--- config.mk ---
export PLATFORM = asap7
export DESIGN_NAME = load_extend_unit
export DESIGN_NICKNAME = d
export VERILOG_FILES = /design/src/rtl/load_extend_unit.sv
export SDC_FILE = /design/constraint.sdc
export NUM_CORES = 1
export LEC_CHECK = 0
export ABC_AREA = 1
export BUFFER_PORTS_ARGS = -buffer_cell BUFx3_ASAP7_75t_R
export CAP_MARGIN = 20
export CORE_MARGIN = 2
export CORE_UTILIZATION = 59
export CORNER = BC
export CTS_BUF_LIST = BUFx16f_ASAP7_75t_R
export CTS_CLUSTER_SIZE = 8
export DETAILED_ROUTE_END_ITERATION = 8
export GPL_ROUTABILITY_DRIVEN = 0
export PLACE_DENSITY = 0.88
export SLEW_MARGIN = 20
export SYNTH_ARGS = -nofsm -noshare
export SYNTH_HDL_FRONTEND = slang
export SYNTH_SLANG_ARGS = --single-unit
--- constraint.sdc ---
# times in ps, capacitances in fF
create_clock -name clk -period 620 [get_ports clk]
set_clock_uncertainty 20 [all_clocks]
set_input_delay 93 -clock clk [delete_from_list [all_inputs] [get_ports clk]]
set_output_delay 93 -clock clk [all_outputs]
set_load 1 [all_outputs]
--- src/rtl/load_extend_unit.sv ---
// load_extend_unit: aligned word read over req/ack, then byte/halfword extraction with sign/zero extension
module load_extend_unit #(
    parameter int TIMEOUT = 16
) (
    input  logic        clk,
    input  logic        reset,
    input  logic        ld_start,
    input  logic [31:0] ld_addr,
    input  logic [2:0]  ld_op,
    output logic        ld_busy,
    output logic        ld_done,
    output logic [31:0] ld_data,
    output logic        ld_err,
    output logic [1:0]  ld_errcode,
    output logic        mem_req,
    output logic [31:0] mem_addr,
    input  logic [31:0] mem_rdata,
    input  logic        mem_ack
);
    localparam int CW = TIMEOUT > 1 ? $clog2(TIMEOUT + 1) : 1;

    typedef enum logic [1:0] {IDLE, REQ, DONE, ERR} state_t;

    state_t          state, state_n;
    logic [31:0]     addr_q;
    logic [2:0]      op_q;
    logic [1:0]      code_q, code_n;
    logic [CW-1:0]   cnt, cnt_n;
    logic            bad_op, misal;
    logic [7:0]      lane;
    logic [15:0]     half;
    logic [31:0]     ext;

    // next state: request checks in IDLE, ack or timeout in REQ, single-cycle DONE/ERR
    always_comb begin
        bad_op  = ld_op > 3'd4;
        misal   = (ld_op == 3'd0 && ld_addr[1:0] != 2'b00) || ((ld_op == 3'd3 || ld_op == 3'd4) && ld_addr[0]);
        cnt_n   = cnt + 1'b1;
        state_n = state;
        code_n  = code_q;
        case (state)
            IDLE: if (ld_start) begin
                state_n = (bad_op || misal) ? ERR : REQ;
                code_n  = bad_op ? 2'b10 : 2'b01;
            end
            REQ: if (mem_ack) state_n = DONE;
                 else if (TIMEOUT != 0 && cnt_n == CW'(TIMEOUT)) begin
                     state_n = ERR;
                     code_n  = 2'b11;
                 end
            default: state_n = IDLE;
        endcase
    end

    // little-endian lane selection and extension of the returned word
    always_comb begin
        lane = addr_q[1] ? (addr_q[0] ? mem_rdata[31:24] : mem_rdata[23:16])
                         : (addr_q[0] ? mem_rdata[15:8]  : mem_rdata[7:0]);
        half = addr_q[1] ? mem_rdata[31:16] : mem_rdata[15:0];
        ext  = op_q == 3'd1 ? {24'h0, lane} :
               op_q == 3'd2 ? {{24{lane[7]}}, lane} :
               op_q == 3'd3 ? {16'h0, half} :
               op_q == 3'd4 ? {{16{half[15]}}, half} : mem_rdata;
    end

    // state, request latch, timeout counter and result register
    always_ff @(posedge clk) begin
        if (!reset) begin
            state   <= IDLE;
            addr_q  <= '0;
            op_q    <= '0;
            code_q  <= '0;
            cnt     <= '0;
            ld_data <= '0;
        end else begin
            state  <= state_n;
            code_q <= code_n;
            cnt    <= state == REQ ? cnt_n : '0;
            if (state == IDLE && ld_start) begin
                addr_q <= ld_addr;
                op_q   <= ld_op;
            end
            if (state == REQ && mem_ack) ld_data <= ext;
        end
    end

    assign ld_busy    = state != IDLE;
    assign ld_done    = state == DONE || state == ERR;
    assign ld_err     = state == ERR;
    assign ld_errcode = state == ERR ? code_q : 2'b00;
    assign mem_req    = state == REQ;
    assign mem_addr   = {addr_q[31:2], 2'b00};
endmodule
Word level (Yosys, flattened, before mapping)
Index checks and enable logic that the tools add are counted.
{"block": "classes", "n_addsub": 1, "mux": 18, "eq_ne": 14, "order_cmp": 1, "reduce_logical": 16}
{"cell": "2-to-1 mux 32 bit", "count": 4}
{"cell": "2-to-1 mux 8 bit", "count": 3}
{"cell": "2-to-1 mux 16 bit", "count": 1}
{"cell": "2-to-1 mux 2 bit", "count": 8}
{"cell": "equality test 3 x 2 -> 1 bit (second input constant)", "count": 3}
{"cell": "case mux 2 bit (2 select lines)", "count": 2}
{"cell": "equality test 3 bit (second input constant)", "count": 2}
{"cell": "nonzero test 2 bit", "count": 3}
{"cell": "adder 5 x 1 -> 5 bit (second input constant)", "count": 1}
{"cell": "equality test 5 bit (second input constant)", "count": 1}
{"cell": "equality test 2 bit (second input constant)", "count": 2}
{"cell": "logical AND 1 bit", "count": 4}
{"cell": "logical OR 1 bit", "count": 4}
{"cell": "inequality test 2 bit (second input constant)", "count": 2}
{"cell": "AND reduction 2 bit", "count": 2}
{"cell": "AND reduction 4 bit", "count": 1}
{"cell": "equality test 3 x 1 -> 1 bit (second input constant)", "count": 1}
{"cell": "> comparator 3 bit (second input constant)", "count": 1}
{"cell": "logical NOT 3 bit", "count": 1}
{"cell": "inequality test 3 x 1 -> 1 bit (second input constant)", "count": 1}
{"cell": "equality test 2 x 1 -> 1 bit (second input constant)", "count": 1}
{"cell": "logical NOT 2 bit", "count": 1}
{"cell": "inequality test 2 x 1 -> 1 bit (second input constant)", "count": 1}
{"block": "word_totals", "wordCells": 56, "reg_bits": 76, "in_bits": 71}

Logic depth before layout (Yosys ltp)
Gate-level depths: netlist (run 1).
{"block": "logic_depth", "depth_word": 8, "ltp_mapped": 9, "ltp_nobuf": 8}

Worst setup path before layout (run 1)
No wires, ideal clock.
{"block": "synth_path", "path_kind": "in2reg", "startpoint": "in mem_ack", "endpoint": "reg ld_data[15]", "required_ps": 586.1, "setup_ps": 13.9, "path_stages": 7, "slack_ps": 367.2, "t_arrival_ps": 218.9, "n_path_buf": 2, "cell_sequence": "BUFx3 -> AND3x1 -> INVx2 -> NOR2x1 -> BUFx3 -> OAI21x1 -> AOI21x1"}
{"block": "synth_via", "elab_chain_cells": 1}
{"item": "start: declaration", "line_no": "18", "rtl": "input logic mem_ack"}
{"item": "logical AND 1 bit", "line_no": "83", "rtl": "if (state == REQ && mem_ack) ld_data <= ext;"}
{"item": "end signal: assignment", "line_no": "83"}
{"item": "end: declaration", "line_no": "12", "rtl": "output logic [31:0] ld_data,"}
Every way passes these cells.
A chain may end at the register's enable or synchronous reset.

Final worst setup path (run 1)
{"block": "layout_path", "startpoint": "reg state[1]", "endpoint": "out mem_req"}
{"block": "layout_via", "elab_chain_cells": 1}
{"item": "start: declaration", "line_no": "24", "rtl": "state_t state, state_n;"}
{"item": "start signal: assignment", "line_no": "76", "rtl": "state <= state_n;"}
{"item": "equality test 2 x 1 -> 1 bit", "line_no": "91", "rtl": "assign mem_req = state == REQ;"}
{"item": "end: declaration", "line_no": "15", "rtl": "output logic mem_req,"}
Every way passes these cells.

==> results of run 1 <==
## sequential cells by signal, indices dropped and copies added (netlist names)
signal and flops:
cnt 5, ld_data 32, addr_q 32, state 2, op_q 3, code_q 2
## how the worst max path moves through the flow
stage,startpoint,to,slack (ps),depth (start not counted)
global placement,state[1]$_SDFFE_PN0P_,mem_req,227,3
finish,state[1]$_SDFFE_PN0P_,mem_req,181,3
CTS,state[1]$_SDFFE_PN0P_,mem_req,177,3
global route,state[1]$_SDFFE_PN0P_,mem_req,164,3
detailed placement,state[1]$_SDFFE_PN0P_,mem_req,221,3
floorplan,mem_ack,ld_data[15]$_SDFFE_PN0P_,367,7
## critical path, delay by kind of cell (launching register included)
kind / cells / cell delay, ps
simple gates: 1 / 100
flops: 1 / 54
buf+inv: 2 / 127
## per-layer routing
metal	share of wire [%]	wire, um	track usage, %
M2	31	496	17.7
M3	49	774	17.7
M4	15	233	5.19
M5	5.6	89	2.99
M6	0	0	0
M7	0	0	0
## report_power, final
part	internal [mW]	switching (mW)
Clock	0.135	0.0807
Combinational	0.0746	0.0825
Sequential	0.207	0.0107
## metrics by stage
| stage | power, mW | instances | hold slack [ps] | setup slack (ps) |
|---|---|---|---|---|
| floorplan | 0.344 | 583 | 21.7 | 367 |
| global placement | 0.376 | 727 | 22.9 | 227 |
| detailed placement | 0.378 | 727 | 24.0 | 221 |
| CTS | 0.590 | 743 | 24.3 | 177 |
| global route | 0.604 | 743 | 25.7 | 164 |
| finish | 0.590 | 743 | 23.9 | 181 |
## Yosys cell counts
cell	count	share of area, %
OAI21x1	50	8.6
BUFx4f	1	0.17
BUFx12f	1	0.39
BUFx6f	2	0.43
DFFHQNx1	76	33
NAND3x2	1	0.43
INVx3	2	0.22
AND3x1	10	1.3
INVx2	5	0.43
NAND3x1	4	0.95
BUFx3	4	0.52
OR4x1	32	4.8
NAND2x1	31	4.0
AOI21x1	66	11
AOI211x1	1	0.26
BUFx2	65	7.0
INVx1	88	5.7
AO21x1	55	7.1
NOR2x2	3	0.65
OA21x2	20	3.0
TIELOx1	1	0.065
AND2x2	12	1.5
NOR2x1	14	1.8
OA211x2	35	6.0
NAND2x2	1	0.22
INVx6	2	0.34
## layout make-up
class,instances,area (um2)
clock buffers,9,2.89
clock inverters,7,0.408
fillers,570,32.2
inverters,97,4.52
multi-input cells,335,35.3
flip-flops and latches,76,22.2
well taps,78,2.27
tie cells,2,0.0875
repair buffers,139,12.2
## cells by family (layout without fill, tap and decap cells)
logic type | after synthesis | in the layout
AO/OA/AOI/OAI | 227 | 227
buffers and inverters | 170 | 252
flip-flops | 76 | 76
other | 1 | 2
AND/OR/NAND/NOR | 108 | 108
==> metrics, run 1 <==
max-cap viol count 0; Final Instance Area ~80 um2; FP Rows 39; xor/xnor share of the synthesized area 0%; Max Root-Sink Buffers 2; post-synthesis instance total 582; placed inst area around 76 um2; register area share after synthesis roughly 33%; Adder-Cell Fraction of Synth Area 0%; Reg2Reg Depth 6; Simple-Gate Fraction of Synth Area between 10% and 20%; status complete, no violations; Vias 5317; Detailed Place HPWL approximately 1200 um; fmax about 2300 MHz; WS Path Type reg -> out; IO buf count about 140; startpoint types flop; Worst Hold Endpoint code_q[0]$_SDFFE_PN0P_; Power Density around 7400 nW/um2; wire per inst approximately 2.1 um; Final Hold Fails 0; # DRC 0; Reg2Reg Launch Point state[0]$_SDFFE_PN0P_; GRT overflow 0; DRT Pass-1 Iters 3; Avg Inst Size Synth approximately 0.12 um2; hold_buf cts 0; Post-CTS Repair Setup Buffers 0; worst rel slew slack 29.8%; most frequent cells in the layout BUFx3 (139), INVx1 (88), DFFHQNx1 (76); setup slack, reg-to-reg 216 ps; core footprint around 110 um2; most common cell after layout, fill and taps aside BUFx3; Die H between 10 and 15 um; worst-path maximum fanout 37; P&R area growth vs syn 17.7%; VDD IR max approximately 3.2 mV; Setup violations, final 0; drt total wl ~1600 um; CP Data Arrival Time between 300 and 400 ps; Synth Warn # 1; worst skew pair latency roughly 37 ps; Antenna Diode Count 0; final core occ between 70% and 80%; main combinational cell family by area after synthesis compound AO/OA/AOI/OAI gates; Final nets 731; layout cell share with drive strength beyond 1 35.5%; unrepaired setup endpoints after global routing no; Slew @ Worst Pin between 200 and 250 ps; Clock Tree Root BUFx16f; CTS clock-pin slew for the worst setup and hold paths a little under 9 ps; Post-Syn Area about 68 um2; Tcrit/Tclk final between 70 and 80%; die footprint around 220 um2; # clock sinks between 70 and 80; Post-CTS Resized 0; I/O pin count 141; total negative setup slack 0 ps; HP Start code_q[0]$_SDFFE_PN0P_; endpoint class of the critical path primary output; vias in the first global route around 4.9k; htree depth 3; CP required around 510 ps; die width between 10 and 15 um; Iteration-0 DRC Markers 140; CP Cell Sequence INVx1, NOR2x1, BUFx3; largest net degree at the start of global routing 40; Starting Density about three fifths; Num CTS Buffers 9; gr usage total 8.89%; highest cell delay on the worst timing path around 100 ps; hold path cells 3; synth unique cells 26; Seq cells post-synth 76; RR Endpoint ld_data[19]$_SDFFE_PN0P_; via-per-instance ratio around 7; first-pass GRT wire length 2500 um; Compound-Gate Fraction of Synth Area between 30% and 40%; TritonCTS clock tree done; slowest stage cell, crit path NOR2x1; Final Max Tran Viols 0; post-route minimum period ~440 ps; antenna-violating nets left 0; hold crit path type reg -> reg; static leakage 49.9 nW
Note: power is estimated with default switching activity, not from simulation.
==> run 2: changes to the inputs <==
- ABC_AREA: 1 -> 0
- CORE_UTILIZATION: 59 -> 53
- PLACE_DENSITY: 0.88 -> 0.82
- clock period: 620 -> 440 ps (I/O delays scaled with it)
==> metrics, run 2 <==
status complete, no violations (unchanged); Power Total 803 uW (was 590 uW); Final Max Tran Viols 0 (unchanged); drt total wl 1470 um (was 1590 um); IO buf count 138 (unchanged); top-area cell type share of the netlist area 37.6% (was 32.7%); Final nets 648 (was 731); largest net degree at the start of global routing 62 (was 40); post-synthesis instance total 492 (was 582); CP required 452 ps (was 507 ps); Avg Inst Size Synth 0.120 um2 (was 0.116 um2); hold_buf cts 0 (unchanged); fmax approximately 3400 MHz; Hold Slack 21.1 ps (was 23.9 ps); WS Path Type reg -> reg (was reg -> out); ys flop type DFFHQNx1 (unchanged); P&R area growth vs syn 21.5% (was 17.7%); layout cell share with drive strength beyond 1 46.2% (was 35.5%); Clock Tree Root BUFx16f (unchanged); Starting Density 54.9% (was 60.5%); total negative setup slack 0 ps (unchanged); worst-path maximum fanout 20 (was 37); worst rel slew slack 55.8% (was 29.8%); # clock sinks 76 (unchanged); htree depth 3 (unchanged); Post-CTS Resized 0 (unchanged); GRT overflow 0 (unchanged); TritonCTS clock tree done (unchanged); Num CTS Buffers 9 (unchanged); via-per-instance ratio 7.24 (was 7.16); first-pass GRT wire length 2240 um (was 2500 um); synth unique cells 36 (was 26); Iteration-0 DRC Markers 190 (was 140); endpoint class of the critical path flop (was primary output); startpoint types flop (unchanged); max-cap viol count 0 (unchanged); CTS clock-pin slew for the worst setup and hold paths 9 ps (about the same); Post-Syn Area 59.0 um2 (was 67.8 um2); Die H 14.5 um (was 14.7 um); wire per inst 2.24 um (was 2.14 um); register area share after synthesis 37.6% (was 32.7%); vias in the first global route 4282 (was 4944); Setup violations, final 0 (unchanged); synth cell count leaders DFFHQNx1 (76), INVx1 (76), OA211x2 (59) (was INVx1 (88), DFFHQNx1 (76), AOI21x1 (66)); unrepaired setup endpoints after global routing no (unchanged); core footprint 107 um2 (was 112 um2); Vias 4764 (was 5317); I/O pin count 141 (unchanged); Synth Warn # 1 (unchanged); FILL cells 568 (was 570); Detailed Place HPWL 1110 um (was 1240 um); Antenna Diode Count 0 (unchanged); CP Data Arrival Time 305 ps (was 326 ps); static leakage 48.7 nW (was 49.9 nW); Max Root-Sink Buffers 2 (unchanged); gr usage total 8.16% (was 8.89%); post-route minimum period a little under 300 ps; VDD IR max 4.37 mV (was 3.23 mV); worst skew pair latency 39 ps (was 37 ps); synth top area cells DFFHQNx1 (38%), OA211x2 (12%), AO21x1 (7.1%) (was DFFHQNx1 (33%), AOI21x1 (11%), OAI21x1 (8.6%)); Async SR Flop Fraction 0% (unchanged); Post-CTS Repair Setup Buffers 0 (unchanged); die footprint 212 um2 (was 217 um2); DRT Pass-1 Iters 4 (was 3); Tcrit/Tclk final about two thirds; most common cell after layout, fill and taps aside BUFx3 (unchanged); # DRC 0 (unchanged); Seq cells post-synth 76 (unchanged); final core occ 66.6% (was 71.2%); leading area contributor after synthesis DFFHQNx1 (unchanged); Slew @ Worst Pin 142 ps (was 225 ps); Power Density 11200 nW/um2 (was 7400 nW/um2); Final Hold Fails 0 (unchanged); Largest regs addr_q (32), ld_data (32), cnt (5) (unchanged); most frequent cells in the layout BUFx3 (139), INVx1 (79), DFFHQNx1 (76) (was BUFx3 (139), INVx1 (88), DFFHQNx1 (76)); FP Rows 38 (was 39); antenna-violating nets left 0 (unchanged); die width 14.5 um (was 14.7 um); hold crit path type reg -> reg (unchanged)
==> run 2: metal layers <==
| layer | up-vias | track usage, % | wire length [um] |
|---|---|---|---|
| M3 | 381 | 14.8 | 638 |
| M2 | 2464 | 16.3 | 508 |
| M6 | 2 | 0 | 0 |
| M1 | 1838 | - | - |
| M4 | 77 | 5.76 | 241 |
| M7 | - | 0.191 | 4 |
| M5 | 2 | 3.33 | 81 |
==> run 2: path summary, 6_finish.rpt <==
path	endpoint	slack, ps	startpoint	depth (start not counted)
max	ld_data[20]$_SDFFE_PN0P_	147	addr_q[1]$_SDFFE_PN0P_	5
max reg2reg	ld_data[20]$_SDFFE_PN0P_	147	addr_q[1]$_SDFFE_PN0P_	5
min reg2reg	code_q[1]$_SDFFE_PN0P_	21	code_q[1]$_SDFFE_PN0P_	1
min	code_q[1]$_SDFFE_PN0P_	21	code_q[1]$_SDFFE_PN0P_	1
==> run 2: stage by stage <==
step,worst slack [ps],cell area (um2),cells
after floorplan,224,59.0,493
after global placement,158,68.1,642
after detailed placement,152,68.1,642
after CTS,155,71.6,658
after global routing,140,71.6,658
final,147,71.6,658
==> run 2: logic make-up after synthesis <==
family,count (synthesis),synth area share (%)
AOI/OAI and AO/OA,151,28.6
buffers and inverters,143,14.8
and+or+nand+nor,119,18.4
DFF,76,37.6
xor gates and xnor gates,2,0.544
other,1,0.0742
==> run 2: report_power, final <==
part	switching (mW)	internal (mW)
Sequential	0.0178	0.290
Clock	0.116	0.210
Combinational	0.0728	0.0968
Total	0.206	0.597
==> run 2: layout make-up <==
type                            instances  area, um2  share of cell area [%]
Tie cell                                2     0.0875                   0.122
Inverter                               77       3.41                    4.76
Multi-Input combinational cell        272       28.0                    39.1
Sequential cell                        76       22.2                    30.9
Timing Repair Buffer                  139       12.2                    17.0
Tap cell                               76       2.22                    3.09
Clock inverter                          6      0.350                   0.489
Clock buffer                           10       3.21                    4.48
==> run 2: worst max-delay path, stage by stage (launching register included) <==
cell      delay, ps
DFFHQNx1         77
INVx1            60
AO21x2           38
AND4x2           17
AO221x2          40
OA211x2          28
